$ cat src/rtl/compute_ctrl_pkg.sv
// Shared types for the tiled compute controller: FSM states, latched command and default widths.
package compute_ctrl_pkg;

    localparam int CMD_ADDR_W = 16;
    localparam int CMD_ROW_W  = 16;
    localparam int CMD_TILE_W = 8;

    localparam logic PULSE_IDLE = 1'b0;

    typedef enum logic [1:0] {
        IDLE    = 2'd0,
        W_FILL  = 2'd1,
        COMPUTE = 2'd2,
        FINISH  = 2'd3
    } ctrl_state_e;

    typedef struct packed {
        logic [CMD_ROW_W-1:0]  num_row;
        logic [CMD_TILE_W-1:0] num_tiles;
        logic [CMD_ADDR_W-1:0] acc_base;
        logic                  accumulate;
        logic                  w_resident;
    } tile_cmd_t;

endpackage

$ cat src/rtl/accum_addr_gen.sv
// Accumulator write-address generator: wrapping row counter plus base offset, with registered
// strobe, address and add/overwrite flag.
module accum_addr_gen
    import compute_ctrl_pkg::*;
#(
    parameter int ADDR_WIDTH = CMD_ADDR_W,
    parameter int ROW_WIDTH  = CMD_ROW_W
) (
    input  logic                  clk,
    input  logic                  rstn,
    input  logic                  clr,
    input  logic                  en,
    input  logic                  add,
    input  logic [ROW_WIDTH-1:0]  num_row,
    input  logic [ADDR_WIDTH-1:0] base,
    output logic                  wr_en,
    output logic [ADDR_WIDTH-1:0] wr_addr,
    output logic                  wr_add
);

    logic [ROW_WIDTH-1:0] row_q;
    logic [ROW_WIDTH-1:0] row_p1;
    logic [ROW_WIDTH-1:0] row_nxt;

    // num_row==0 needs no special case: row_p1 only equals 0 on natural overflow.
    assign row_p1  = row_q + ROW_WIDTH'(1);
    assign row_nxt = (row_p1 == num_row) ? '0 : row_p1;

    always_ff @(posedge clk) begin
        if (!rstn) begin
            row_q   <= '0;
            wr_en   <= PULSE_IDLE;
            wr_addr <= '0;
            wr_add  <= 1'b0;
        end else begin
            wr_en <= en;
            if (en) begin
                wr_addr <= base + ADDR_WIDTH'(row_q);
                wr_add  <= add;
            end
            if (clr) begin
                row_q <= '0;
            end else if (en) begin
                row_q <= row_nxt;
            end
        end
    end

endmodule

$ cat src/rtl/tiled_compute_ctrl.sv
// Multi-tile systolic-array sequencer: weight fill, compute and accumulator writeback per tile,
// with ping-pong weight prefetch. Optional perf counters under TILED_COMPUTE_CTRL_PERF_EN.
module tiled_compute_ctrl
    import compute_ctrl_pkg::*;
#(
    parameter int ADDR_WIDTH = CMD_ADDR_W,
    parameter int ROW_WIDTH  = CMD_ROW_W,
    parameter int TILE_WIDTH = CMD_TILE_W,
    parameter int SYS_ROW    = 16
) (
    input  logic                  clk,
    input  logic                  rstn,
    input  logic                  cmd_valid,
    output logic                  cmd_ready,
    input  logic [ROW_WIDTH-1:0]  cmd_num_row,
    input  logic [TILE_WIDTH-1:0] cmd_num_tiles,
    input  logic [ADDR_WIDTH-1:0] cmd_acc_base,
    input  logic                  cmd_accumulate,
    input  logic                  cmd_w_resident,
    input  logic                  drain_done,
    input  logic                  sys_done,
    input  logic                  sys_en_out,
    output logic                  fifo_in_ctrl_en,
    output logic                  fifo_out_ctrl_en,
    output logic                  mem_rd_ctrl_en,
    output logic [ADDR_WIDTH-1:0] w_offset_addr,
    output logic                  accum_wr_en,
    output logic [ADDR_WIDTH-1:0] accum_wr_addr,
    output logic                  accum_wr_add,
    output logic [TILE_WIDTH-1:0] tile_idx,
    output logic                  busy,
    output logic                  done
`ifdef TILED_COMPUTE_CTRL_PERF_EN
   ,output logic [31:0]           perf_fill_cycles,
    output logic [31:0]           perf_compute_cycles
`endif
);

    localparam logic [TILE_WIDTH:0] TILE_ONE = (TILE_WIDTH+1)'(1);
    localparam logic [ADDR_WIDTH-1:0] HALF_OFFSET = ADDR_WIDTH'(SYS_ROW);

    ctrl_state_e           state_q, state_d;
    tile_cmd_t             cmd_q, cmd_d, cmd_in;
    logic [TILE_WIDTH-1:0] tile_q, tile_d;
    logic                  drain_q, drain_d;
    logic                  fifo_en_q, fifo_en_d;
    logic                  mem_rd_d;
    logic                  done_d;
    logic [ADDR_WIDTH-1:0] w_off_d;
    logic                  row_clr;
    logic                  accept;

    logic [TILE_WIDTH:0]   tile_p1, tile_p2, num_tiles_x;

    assign cmd_in = '{num_row:    cmd_num_row,
                      num_tiles:  cmd_num_tiles,
                      acc_base:   cmd_acc_base,
                      accumulate: cmd_accumulate,
                      w_resident: cmd_w_resident};

    // Tile arithmetic carries one extra bit so a full 2^TILE_WIDTH-1 loop cannot overflow.
    assign tile_p1     = {1'b0, tile_q} + TILE_ONE;
    assign tile_p2     = tile_p1 + TILE_ONE;
    assign num_tiles_x = {1'b0, cmd_q.num_tiles};

    // w_resident only matters on the accept cycle; the latched copy is kept for visibility.
    logic unused_w_resident;
    assign unused_w_resident = cmd_q.w_resident;

    always_comb begin
        // NOTE: every variable gets a default first so no latch is inferred on untaken paths.
        state_d   = state_q;
        cmd_d     = cmd_q;
        tile_d    = tile_q;
        drain_d   = drain_q;
        fifo_en_d = PULSE_IDLE;
        mem_rd_d  = PULSE_IDLE;
        done_d    = PULSE_IDLE;
        w_off_d   = w_offset_addr;
        row_clr   = 1'b0;
        accept    = 1'b0;

        case (state_q)
            IDLE: begin
                if (cmd_valid && cmd_ready) begin
                    accept  = 1'b1;
                    cmd_d   = cmd_in;
                    tile_d  = '0;
                    row_clr = 1'b1;
                    drain_d = cmd_w_resident;
                    if (cmd_num_tiles == '0) begin
                        state_d = FINISH;
                    end else begin
                        state_d = W_FILL;
                        if (!cmd_w_resident) begin
                            fifo_en_d = 1'b1;
                            w_off_d   = '0;
                        end
                    end
                end
            end

            W_FILL: begin
                if (drain_q || drain_done) begin
                    drain_d  = 1'b0;
                    mem_rd_d = 1'b1;
                    state_d  = COMPUTE;
                    if (tile_p1 < num_tiles_x) begin
                        fifo_en_d = 1'b1;
                        w_off_d   = tile_q[0] ? '0 : HALF_OFFSET;
                    end
                end
            end

            COMPUTE: begin
                if (drain_done) begin
                    drain_d = 1'b1;
                end
                if (sys_done) begin
                    if (tile_p1 == num_tiles_x) begin
                        state_d = FINISH;
                    end else begin
                        tile_d  = tile_p1[TILE_WIDTH-1:0];
                        row_clr = 1'b1;
                        // Prefetched weights already drained: start the next tile without a fill gap.
                        if (drain_q || drain_done) begin
                            drain_d  = 1'b0;
                            mem_rd_d = 1'b1;
                            if (tile_p2 < num_tiles_x) begin
                                fifo_en_d = 1'b1;
                                w_off_d   = tile_q[0] ? HALF_OFFSET : '0;
                            end
                        end else begin
                            state_d = W_FILL;
                        end
                    end
                end
            end

            FINISH: begin
                done_d  = 1'b1;
                state_d = IDLE;
            end

            default: state_d = IDLE;
        endcase
    end

    always_ff @(posedge clk) begin
        if (!rstn) begin
            state_q        <= IDLE;
            cmd_q          <= '0;
            tile_q         <= '0;
            drain_q        <= 1'b0;
            fifo_en_q      <= PULSE_IDLE;
            mem_rd_ctrl_en <= PULSE_IDLE;
            done           <= PULSE_IDLE;
            w_offset_addr  <= '0;
            busy           <= 1'b0;
            cmd_ready      <= 1'b0;
        end else begin
            // NOTE: non-blocking assignments so every flop samples the pre-edge values.
            state_q        <= state_d;
            cmd_q          <= cmd_d;
            tile_q         <= tile_d;
            drain_q        <= drain_d;
            fifo_en_q      <= fifo_en_d;
            mem_rd_ctrl_en <= mem_rd_d;
            done           <= done_d;
            w_offset_addr  <= w_off_d;
            busy           <= (state_d != IDLE);
            cmd_ready      <= (state_d == IDLE);
        end
    end

    assign fifo_in_ctrl_en  = fifo_en_q;
    assign fifo_out_ctrl_en = fifo_en_q;
    assign tile_idx         = tile_q;

    accum_addr_gen #(
        .ADDR_WIDTH (ADDR_WIDTH),
        .ROW_WIDTH  (ROW_WIDTH)
    ) u_accum_addr_gen (
        .clk     (clk),
        .rstn    (rstn),
        .clr     (row_clr),
        .en      ((state_q == COMPUTE) && sys_en_out),
        .add     ((tile_q != '0) || cmd_q.accumulate),
        .num_row (cmd_q.num_row),
        .base    (cmd_q.acc_base),
        .wr_en   (accum_wr_en),
        .wr_addr (accum_wr_addr),
        .wr_add  (accum_wr_add)
    );

`ifdef TILED_COMPUTE_CTRL_PERF_EN
    always_ff @(posedge clk) begin
        if (!rstn || accept) begin
            perf_fill_cycles    <= '0;
            perf_compute_cycles <= '0;
        end else begin
            if (state_q == W_FILL && perf_fill_cycles != '1) begin
                perf_fill_cycles <= perf_fill_cycles + 32'd1;
            end
            if (state_q == COMPUTE && perf_compute_cycles != '1) begin
                perf_compute_cycles <= perf_compute_cycles + 32'd1;
            end
        end
    end
`else
    logic unused_accept;
    assign unused_accept = accept;
`endif

endmodule

$ cat config.mk
export PLATFORM = asap7
export DESIGN_NAME = tiled_compute_ctrl
export DESIGN_NICKNAME = d
export VERILOG_FILES = /design/src/rtl/compute_ctrl_pkg.sv /design/src/rtl/accum_addr_gen.sv /design/src/rtl/tiled_compute_ctrl.sv
export SDC_FILE = /design/constraint.sdc
export NUM_CORES = 1
export LEC_CHECK = 0
export BUFFER_PORTS_ARGS = -buffer_cell BUFx2_ASAP7_75t_R
export CAP_MARGIN = 20
export CORE_UTILIZATION = 25
export CORNER = TC
export DETAILED_ROUTE_END_ITERATION = 12
export PLACE_DENSITY = 0.49
export SYNTH_ARGS = -nofsm -noshare
export SYNTH_HDL_FRONTEND = slang
export SYNTH_SLANG_ARGS = --single-unit
export TNS_END_PERCENT = 1
$ cat constraint.sdc
# times in ps, capacitances in fF
create_clock -name clk -period 550 [get_ports clk]
set_input_delay 55 -clock clk [delete_from_list [all_inputs] [get_ports clk]]
set_output_delay 55 -clock clk [all_outputs]
set_load 1 [all_outputs]
---- Yosys cells after proc, flatten, opt, wreduce, memory -nomap -nowiden ----
Index checks and enable logic that the tools add are counted.
operators by class
  add/sub/neg operators ................... 4
  order comparisons ....................... 2
  equal/unequal tests ..................... 14
  multiplexer cells ....................... 50
  bitwise logic cells ..................... 1
  reduce and logical (&&, ||, !) cells .... 16
operators with widths
  operator                                                          number
  16-bit 2-to-1 mux                                                 10
  16-bit one-hot mux with 3 select lines                            1
  8-bit 2-to-1 mux                                                  3
  1-bit 2-to-1 mux                                                  22
  9-bit by 8-bit less-than comparator with 1-bit output             2
  2-bit inequality test (second input constant)                     9
  16-bit by 1-bit adder with 16-bit output (second input constant)  1
  16-bit adder                                                      1
  16-bit equality test                                              1
  8-bit one-hot mux with 2 select lines                             1
  2-bit 2-to-1 mux                                                  6
  5-bit 2-to-1 mux                                                  2
  10-bit AND reduction                                              1
  8-bit by 1-bit adder with 9-bit output (second input constant)    1
  9-bit by 1-bit adder with 9-bit output (second input constant)    1
  9-bit by 8-bit equality test with 1-bit output                    1
  8-bit zero test                                                   1
  2-bit one-hot mux with 4 select lines                             1
  8-bit nonzero test                                                1
  1-bit one-hot mux with 3 select lines                             2
  2-bit equality test (second input constant)                       2
  2-bit zero test                                                   2
  1-bit one-hot mux with 2 select lines                             2
  4-bit AND reduction                                               1
  other kinds (9)                                                   12
storage, ports and cells
  bits in registers ....................... 107
  input bits .............................. 48
  output and inout port bits .............. 48

---- Logic depth before layout (Yosys ltp) ----
Gate-level depths: netlist (run 1).
  depth in word-level cells ............... 8
  depth in mapped cells ................... 13
  gate-level depth less buffers ........... 13

---- Modules after synthesis ----
Synthesis (run 1) repeated with hierarchy kept, for this count alone.
unflattened totals
  cells, all modules ...................... 748
  area, all modules ....................... 89.740 µm²
by module, submodules not included
  module              times used  cells each  area each (µm²)  seq. area each (µm²)
  tiled_compute_ctrl  1           393         47.166           16.913
  accum_addr_gen      1           355         42.574           9.914

---- Least setup slack after synthesis (run 1) ----
Ideal clock, no wire load.
  path kind ............................... reg2reg
  start ................................... register u_accum_addr_gen.row_q[1]
  end ..................................... register u_accum_addr_gen.wr_addr[15]
  library setup time ...................... 20.6 ps
  arrival ................................. 450.2 ps
  data required time ...................... 529.4 ps
  setup slack ............................. 79.2 ps
  stages on the path, launching flop included .. 14
  period minus slack after synthesis ...... 470.8 ps
  cell sequence ........................... DFFHQNx1 > INVx1 > FAx1 > INVx1 > FAx1 > MAJx2 > OA221x2 > OR5x1 > AND4x1 > OR3x1 > MAJx2 > OAI21x1 > OR5x1 > AND4x1
between the ends
  longest elaborated chain between the ends .. 1
RTL lines
  what                    line                  text
  start, declared         accum_addr_gen.sv:21  logic [ROW_WIDTH-1:0] row_q;
  start signal, assigned  accum_addr_gen.sv:44  row_q <= row_nxt;
  16-bit adder            accum_addr_gen.sv:38  wr_addr <= base + ADDR_WIDTH'(row_q);
  end signal, assigned    accum_addr_gen.sv:38
  end, declared           accum_addr_gen.sv:17  output logic [ADDR_WIDTH-1:0] wr_addr,
Every way passes these cells.
A chain may end at the register's enable or synchronous reset.

---- Worst setup path in the final report (run 1) ----
  start ................................... register u_accum_addr_gen.row_q[0]
  end ..................................... register u_accum_addr_gen.row_q[1]
between the ends
  longest elaborated chain between the ends .. 3
RTL lines
  what                                          line                  text
  16-bit by 1-bit adder with 16-bit output (*)  accum_addr_gen.sv:26  assign row_p1 = row_q + ROW_WIDTH'(1);
  16-bit equality test                          accum_addr_gen.sv:27  assign row_nxt = (row_p1 == num_row) ? '0 : row_p1;
  16-bit 2-to-1 mux (*)                         accum_addr_gen.sv:27
Every way passes the cells marked *; elsewhere a longest branch is shown, timed or not.

==> impl_metrics.ini, run 1 <==
[worst_setup_path]
cp-endpoint = u_accum_addr_gen.row_q[1]
startpoint = u_accum_addr_gen.row_q[0]
reg2reg_depth = 9
r2r_end = u_accum_addr_gen.row_q[1]
crit_type = reg -> reg
cp.arrival_ps = 573
required_ps = 618
endpoint_kind = flip-flop
cp_max_fo = 28
crit_path_start_kind = flip-flop
worstReg2RegStart = u_accum_addr_gen.row_q[0]
reg2reg_slack_ps = 45

[timing]
period_needed_ps = 505
max_freq_ghz = 1.98
rsz0062_at_grt = no
slew_headroom_pct = 41.5
clock_skew_ps = 6.22
setup_violations = 0
setup_tns_ps = 0
slew_viol_final = 0
worstMarginPinSlew_ps = 187
finalHoldViolCount = 0
finalCritPeriodShare_pct = 91.9

[pwr]
switchingPower_w = 0.000135
pwr-share-seq_pct = 46.4
switching_share_pct = 27.0
p_per_area_mw_per_mm2 = 5080
power_w = 0.000498
total_leakage_power_nw = 96.6
internal-power_w = 0.000363
clockPowerShare_pct = 33.2
combPwrFrac_pct = 20.4
irDropWorstVdd_uv = 1310

[cts]
post-cts-setup-buffer-count = 0
tritoncts = done
cts-root-buf = BUFx4
clk_latency_ps = 70
clock_sink_count = 92
cts_hold_buf = 0
cts_max_path_buffers = 2
cts.reportedPaths.clkPinSlew_ps = 33
tritoncts.num_buffers = 9
htreeDepth = 3
cts_resized = 0

[cells_and_area]
fin_util_pct = 27.9
final_common_cell = DFFHQNx1
fin_nets = 820
antennaDiodeCount = 0
drive_gt1_share_pct = 46.3
area_growth_pct = 9.56
finish.instance_area_um2 = 97.9
layout_common_cells = DFFHQNx1 (92), BUFx2 (81), INVx1 (70)

[placed_design]
post-dp-hpwl_mm = 1.49
io_buffers = 80
place.gp.congestion = 0.545
placed_cell_area_um2 = 95.3

[floorplanning]
die_y_um = 20.9
die_x_um = 20.9
start_util_pct = 25.5
dieArea_um2 = 437
core_area_um2 = 351
rows = 69
io-pin-count = 96

[detailed_routing]
dr_wl_m3_um = 982
antenna_left = 0
first_pass_iters = 3
detail_route.wl_per_cell_um = 2.24
viasPerCell = 6.91
drt_iter0_markers = 152
dr_wl_m4_um = 120
wl_m2_um = 876
vias = 6308
wl_mm = 2.05
route.detailed.drc = 0
highest_layer = M5

[synthesis]
synth.largest_area_cell = DFFHQNx1
syn-cell-area_um2 = 89.4
synth_cells = 721
synth_top_area_share_pct = 30.0
yosysWarnings = 1
synth_seq_area_share_pct = 30.0
synth.distinct_cells = 42
ys_ff_latch = 92
synthTopCellsByArea = DFFHQNx1 (30%), OA211x2 (8.7%), XNOR2x2 (6.6%), NAND2x1 (5.9%), BUFx2 (4.6%)
synth_area_per_cell_um2 = 0.124

[global_routing]
grt_max_degree = 79
grt_pass1_wl_mm = 3.08
grt_usage_pct = 5.64
gr-total-overflow = 0
grt_pass1_vias = 5738

[hold_path]
hold_class = in -> reg

[outcome]
outcome = completed

[run]
cap_violations = 0
-- cells by family (layout without fill, tap and decap cells) --
logic type	after synthesis	in the layout	share of synthesized area (%)
buffers and inverters	140	180	9.92
XOR/XNOR	61	61	10.9
other	1	15	0.0489
adder cells (fa/ha/maj)	14	14	2.22
flip-flops	92	92	30.0
AND/OR/NAND/NOR	226	226	23.5
AO/OA/AOI/OAI	187	187	23.3
-- per-stage QoR --
| stage | setup WS (ps) | cells | hold WS (ps) |
|---|---|---|---|
| 2_1_floorplan | 79.2 | 735 | 70.4 |
| 4_1_cts | 50.4 | 913 | 10.2 |
| 3_5_place_dp | 56.6 | 897 | 75.6 |
| 5_1_grt | 37.7 | 913 | 7.14 |
| 6_report | 44.7 | 913 | 12.0 |
| 3_3_place_gp | 58.2 | 897 | 75.7 |
-- routing by layer --
| layer | vias up | global-route usage, % |
|---|---|---|
| M1 | 2534 | - |
| M2 | 3462 | 13.0 |
| M3 | 250 | 11.2 |
| M4 | 62 | 1.77 |
| M5 | 0 | 1.42 |
| M6 | 0 | 0 |
| M7 | - | 0 |
-- cells in the mapped netlist (all sizes together) --
cell and n:
OR3 20, OR4 7, NOR2 21, AND4 13
AOI211 1, NAND2 61, NAND3 3, MAJ 12
OA22 7, OR5 11, INV 70, NOR3 2
OA221 1, XNOR2 37, OA211 67, AND3 28
AO22 4, FA 2, AOI21 6, DFFHQN 92
AOI22 4, AO21 43, XOR2 24, OA21 37
OAI21 8, AND5 1, AO32 4, AO222 1
BUF 70, TIELO 1, AO31 1, OR2 31
AND2 28, AO221 2, OAI22 1
-- registers in the layout, indices dropped and copies added, names as in the netlist --
name,cells
fifo_in_ctrl_en,1
w_offset_addr,1
busy,1
drain_q,1
cmd_q,41
tile_idx,8
u_accum_addr_gen.wr_en,1
cmd_ready,1
mem_rd_ctrl_en,1
done,1
state_q,2
u_accum_addr_gen.row_q,16
u_accum_addr_gen.wr_add,1
u_accum_addr_gen.wr_addr,16
-- critical path, cell delays in order, from the launching register on --
cell	delay, ps
DFFHQNx1	77
OR5x1	80
OR5x1	72
OR5x1	52
AO22x1	27
OR5x1	47
OA21x2	57
AO21x1	37
AND2x2	20
OA21x2	23
-- power by group through the flow --
stage               clock network [W]   logic, W  registers [W]
finish                       0.000165   0.000101       0.000231
CTS                          0.000170   0.000102       0.000232
floorplan                           0  0.0000935       0.000234
detailed placement                  0   0.000102       0.000240
global route                 0.000174   0.000107       0.000233
global placement                    0   0.000102       0.000240
-- layout make-up --
cell class	count	area [um2]
flip-flops and latches	92	26.8
well taps	138	4.02
inverters	70	3.06
clock buffers	14	2.42
repair buffers	94	7.12
clock inverters	2	0.175
multi-input cells	488	53.6
fillers	1613	253
tie cells	15	0.656
-- worst min-delay path by stage --
| stage | slack, ps | cells past startpoint | endpoint | startpoint |
|---|---|---|---|---|
| 6_report | 12 | 2 | cmd_q[29] | cmd_num_row[3] |
| 5_1_grt | 7 | 2 | cmd_q[15] | cmd_acc_base[13] |
| 4_1_cts | 10 | 2 | cmd_q[26] | cmd_num_row[0] |
| 3_5_place_dp | 76 | 2 | u_accum_addr_gen.wr_add | u_accum_addr_gen.wr_add |
| 3_3_place_gp | 76 | 2 | u_accum_addr_gen.wr_add | u_accum_addr_gen.wr_add |
| 2_1_floorplan | 70 | 2 | state_q[0] | rstn |
(Power assumes the default switching activity.)
==> run 2, diff against run 1 <==
Settings changed: HOLD_SLACK_MARGIN set to 12.0.
==> impl_metrics.ini, run 2 (same netlist as run 1, synthesis figures left out) <==
[cts]
htreeDepth = 3
post-cts-setup-buffer-count = 0
clk_latency_ps = 69
tritoncts = done
cts_max_path_buffers = 2
cts_resized = 0
cts_hold_buf = 19
clock_sink_count = 92
cts.reportedPaths.clkPinSlew_ps = 28
cts-root-buf = BUFx4
tritoncts.num_buffers = 9

[placed_design]
post-dp-hpwl_mm = 1.49
place.gp.congestion = 0.545
io_buffers = 80

[timing]
slew_viol_final = 0
worstMarginPinSlew_ps = 182
clock_skew_ps = 5.41
setup_tns_ps = 0
finalCritPeriodShare_pct = 91.7
max_freq_ghz = 1.98
finalHoldViolCount = 0
setup_violations = 0
slew_headroom_pct = 43.0
rsz0062_at_grt = no
period_needed_ps = 505

[worst_setup_path]
crit_path_start_kind = flip-flop
crit_type = reg -> reg
crit_family = simple AND/OR/NAND/NOR gates
cp.arrival_ps = 572
cp_max_fo = 28
critical_path.max_stage_delay_ps = 79
required_ps = 617
crit_buf_inv = 0
endpoint_kind = flip-flop
cp_common_cell = OR5x1
crit_chain = OR5x1 -> OR5x1 -> OR5x1 -> AO22x1 -> OR5x1 -> OA21x2 -> AO21x1 -> AND2x2 -> OA21x2
crit_slowest_cell = OR5x1

[hold_path]
hold_class = in -> reg

[global_routing]
grt_pass1_vias = 5849
grt_max_degree = 79
grt_usage_pct = 5.68
gr-total-overflow = 0
grt_pass1_wl_mm = 3.11

[floorplanning]
die_x_um = 20.9
rows = 69
dieArea_um2 = 437
io-pin-count = 96
die_y_um = 20.9
core_area_um2 = 351
start_util_pct = 25.5

[cells_and_area]
final_common_cell = BUFx2
seqCellArea_um2 = 26.8
regMostFlops = cmd_q
reg_top3 = cmd_q (41), u_accum_addr_gen.row_q (16), u_accum_addr_gen.wr_addr (16)
n_fill_cell = 1627
layout_common_cells = BUFx2 (113), DFFHQNx1 (92), INVx1 (70)
antennaDiodeCount = 0
drive_gt1_share_pct = 48.5
largest_reg_flops = 41
multiInputGateArea_um2 = 53.6
fin_nets = 852
area_growth_pct = 12.2

[run]
cap_violations = 0

[detailed_routing]
vias = 6451
drt_iter0_markers = 155
route.detailed.drc = 0
antenna_left = 0
wl_mm = 2.05
first_pass_iters = 4
detail_route.wl_per_cell_um = 2.17
viasPerCell = 6.83

[outcome]
outcome = completed

[pwr]
total_leakage_power_nw = 98.8
irDropWorstVdd_uv = 1310
power_w = 0.000502
p_per_area_mw_per_mm2 = 5000
==> run 2: cell count changes in the layout (fill, tap and decap cells not counted), sizes merged <==
cell / previous run / this run
BUF: 108 / 140
==> run 2: worst paths after layout <==
path / start / end / slack (ps) / depth (start not counted)
worst min-delay path: cmd_num_row[8] / cmd_q[34] / 17 / 2
worst max-delay path: u_accum_addr_gen.row_q[0] / u_accum_addr_gen.row_q[1] / 45 / 9
worst max register to register: u_accum_addr_gen.row_q[0] / u_accum_addr_gen.row_q[1] / 45 / 9
worst min register to register: u_accum_addr_gen.wr_add / u_accum_addr_gen.wr_add / 76 / 2
==> run 2: through the flow <==
stage          util (%)  worst slack, ps  std cells  hold WS [ps]  instance area (um2)
2_1_floorplan         -             79.2        735          70.4                 90.0
3_3_place_gp       27.2             58.2        897          75.7                 95.3
3_5_place_dp       27.2             56.6        897          75.6                 95.3
4_1_cts            28.3             50.4        932          12.0                 99.3
5_1_grt            28.6             38.0        945          12.1                  100
6_report           28.6             45.4        945          17.2                  100
==> run 2: final cells by class <==
cell class	instances	share of cell area (%)
clock buffers	14	2.41
clock inverters	2	0.175
inverters	70	3.05
multi-input cells	488	53.5
flip-flops and latches	92	26.8
well taps	138	4.01
tie cells	15	0.654
repair buffers	126	9.42
==> run 2: layer usage <==
layer / routed length, um / vias to the layer above / track usage, %
M1: - / 2599 / -
M2: 890 / 3537 / 13.2
M6: 0 / 0 / 0
M3: 1010 / 251 / 11.5
M5: 47 / 0 / 1.17
M7: 0 / - / 0
M4: 107 / 64 / 1.73
==> run 2: report_power, final <==
group	leakage (nW)	internal, W	switching (W)
Sequential	20.4	0.000215	0.0000158
Combinational	74.8	0.0000601	0.0000450
Clock	3.63	0.0000906	0.0000746
==> run 2: worst register-to-register path: stages, from the launching register on <==
cell	delay (ps)
DFFHQNx1	77
OR5x1	80
OR5x1	74
OR5x1	52
AO22x1	27
OR5x1	47
OA21x2	57
AO21x1	49
AND2x2	20
OA21x2	23
==> run 3, diff against run 2 <==
Settings changed: SETUP_SLACK_MARGIN set to 50.0, SLEW_MARGIN set to 40.
==> impl_metrics.ini, run 3 (same netlist as run 1, synthesis figures left out) <==
[outcome]
outcome = completed

[detailed_routing]
vias = 6437
first_pass_iters = 4
antenna_left = 0
wl_mm = 2.05
detail_route.wl_per_cell_um = 2.16
viasPerCell = 6.78
route.detailed.drc = 0
drt_iter0_markers = 166

[timing]
max_freq_ghz = 2.01
period_needed_ps = 499
finalHoldViolCount = 0
setup_violations = 0
worstMarginPinSlew_ps = 170
finalCritPeriodShare_pct = 90.6
slew_headroom_pct = 46.7
slew_viol_final = 0
rsz0062_at_grt = yes
clock_skew_ps = 6.16
setup_tns_ps = 0
whs_ps = 17.3

[global_routing]
grt_pass1_vias = 5849
grt_usage_pct = 5.68
gr-total-overflow = 0
grt_max_degree = 79
grt_pass1_wl_mm = 3.11

[worst_setup_path]
worstReg2RegStart = u_accum_addr_gen.row_q[0]
crit_chain = OR5x2 -> OR5x1 -> OR5x1 -> AO22x1 -> OR5x1 -> OA21x2 -> AO21x1 -> AND2x2 -> OA21x2
critical_path.max_stage_delay_ps = 77
startpoint = u_accum_addr_gen.row_q[0]
cp-endpoint = u_accum_addr_gen.row_q[1]
crit_path_start_kind = flip-flop
crit_slowest_cell = OR5x2
cp_common_cell = OR5x1
crit_type = reg -> reg
cp.depth = 9
crit_family = simple AND/OR/NAND/NOR gates
crit_buf_inv = 0
cp_max_fo = 28
reg2reg_depth = 9
required_ps = 618
endpoint_kind = flip-flop
cp.arrival_ps = 567
r2r_end = u_accum_addr_gen.row_q[1]
reg2reg_slack_ps = 51

[cells_and_area]
regMostFlops = cmd_q
fin_nets = 856
layout_common_cells = BUFx2 (113), DFFHQNx1 (92), INVx1 (69)
drive_gt1_share_pct = 49.0
largest_reg_flops = 41
final_common_cell = BUFx2
fin_util_pct = 28.8
area_growth_pct = 13.2
antennaDiodeCount = 0
reg_top3 = cmd_q (41), u_accum_addr_gen.row_q (16), u_accum_addr_gen.wr_addr (16)

[placed_design]
io_buffers = 80
place.gp.congestion = 0.545
post-dp-hpwl_mm = 1.49

[pwr]
total_leakage_power_nw = 101
p_per_area_mw_per_mm2 = 4970
power_w = 0.000504
irDropWorstVdd_uv = 1320

[floorplanning]
die_x_um = 20.9
dieArea_um2 = 437
io-pin-count = 96
die_y_um = 20.9
core_area_um2 = 351
start_util_pct = 25.5
rows = 69

[cts]
clk_latency_ps = 69
tritoncts.num_buffers = 9
tritoncts = done
htreeDepth = 3
cts.reportedPaths.clkPinSlew_ps = 28
cts-root-buf = BUFx4
cts_max_path_buffers = 2
clock_sink_count = 92

[run]
cap_violations = 0

[hold_path]
min_path_cells = 2
hold_start = cmd_num_row[8]
hold_class = in -> reg
run 3: cell types whose count changed in the layout (fill, tap and decap cells not counted), sizes merged:
| cell | change |
|---|---|
| BUF | +4 |
run 3: final cells by class:
type | instances | area [um2]
clock buffers | 14 | 2.42
repair buffers | 130 | 10.4
flip-flops and latches | 92 | 26.8
fillers | 1627 | 250
multi-input cells | 488 | 53.7
tie cells | 15 | 0.656
inverters | 70 | 3.08
well taps | 138 | 4.02
clock inverters | 2 | 0.175
run 3: worst min-delay path by stage:
stage / endpoint / slack, ps
after floorplan: state_q[0] / 70
after global placement: u_accum_addr_gen.wr_add / 76
after detailed placement: u_accum_addr_gen.wr_add / 76
after CTS: cmd_q[22] / 12
after global routing: cmd_q[7] / 12
final: cmd_q[34] / 17
run 3: per-layer routing:
layer / vias to the layer above / global-route usage [%] / routed length (um)
M1: 2606 / - / -
M2: 3495 / 13.2 / 895
M3: 272 / 11.5 / 998
M4: 64 / 1.73 / 114
M5: 0 / 1.17 / 46
M6: 0 / 0 / 0
M7: - / 0 / 0
run 3: worst register-to-register path: cells and delay by family (launching register included):
family           cells  stage delay (ps)
AND/OR/NAND/NOR      5              266
flip-flops           1               77
AO/OA/AOI/OAI        4              157
run 3: power breakdown:
group          total (W)  switching, W  internal (W)  leakage [nW]
clock network   0.000165     0.0000747     0.0000906          3.63
logic           0.000107     0.0000453     0.0000615          76.7
registers       0.000231     0.0000158      0.000215          20.4
run 3: through the flow:
stage	setup slack (ps)	std cells	cell area, um2
after floorplan	79.2	735	90.0
after global placement	58.2	897	95.3
after detailed placement	56.6	897	95.3
after CTS	50.4	932	99.3
after global routing	45.2	949	101
final	51.5	949	101
run 3: timing repair:
| item | in CTS | in global routing |
|---|---|---|
| hold buffers | 19 | 13 |
| hold endpoints to repair | 19 | 13 |
| setup endpoints to repair | 0 | 9 |
| resized for setup | 0 | 2 |
| setup buffers | 0 | 0 |
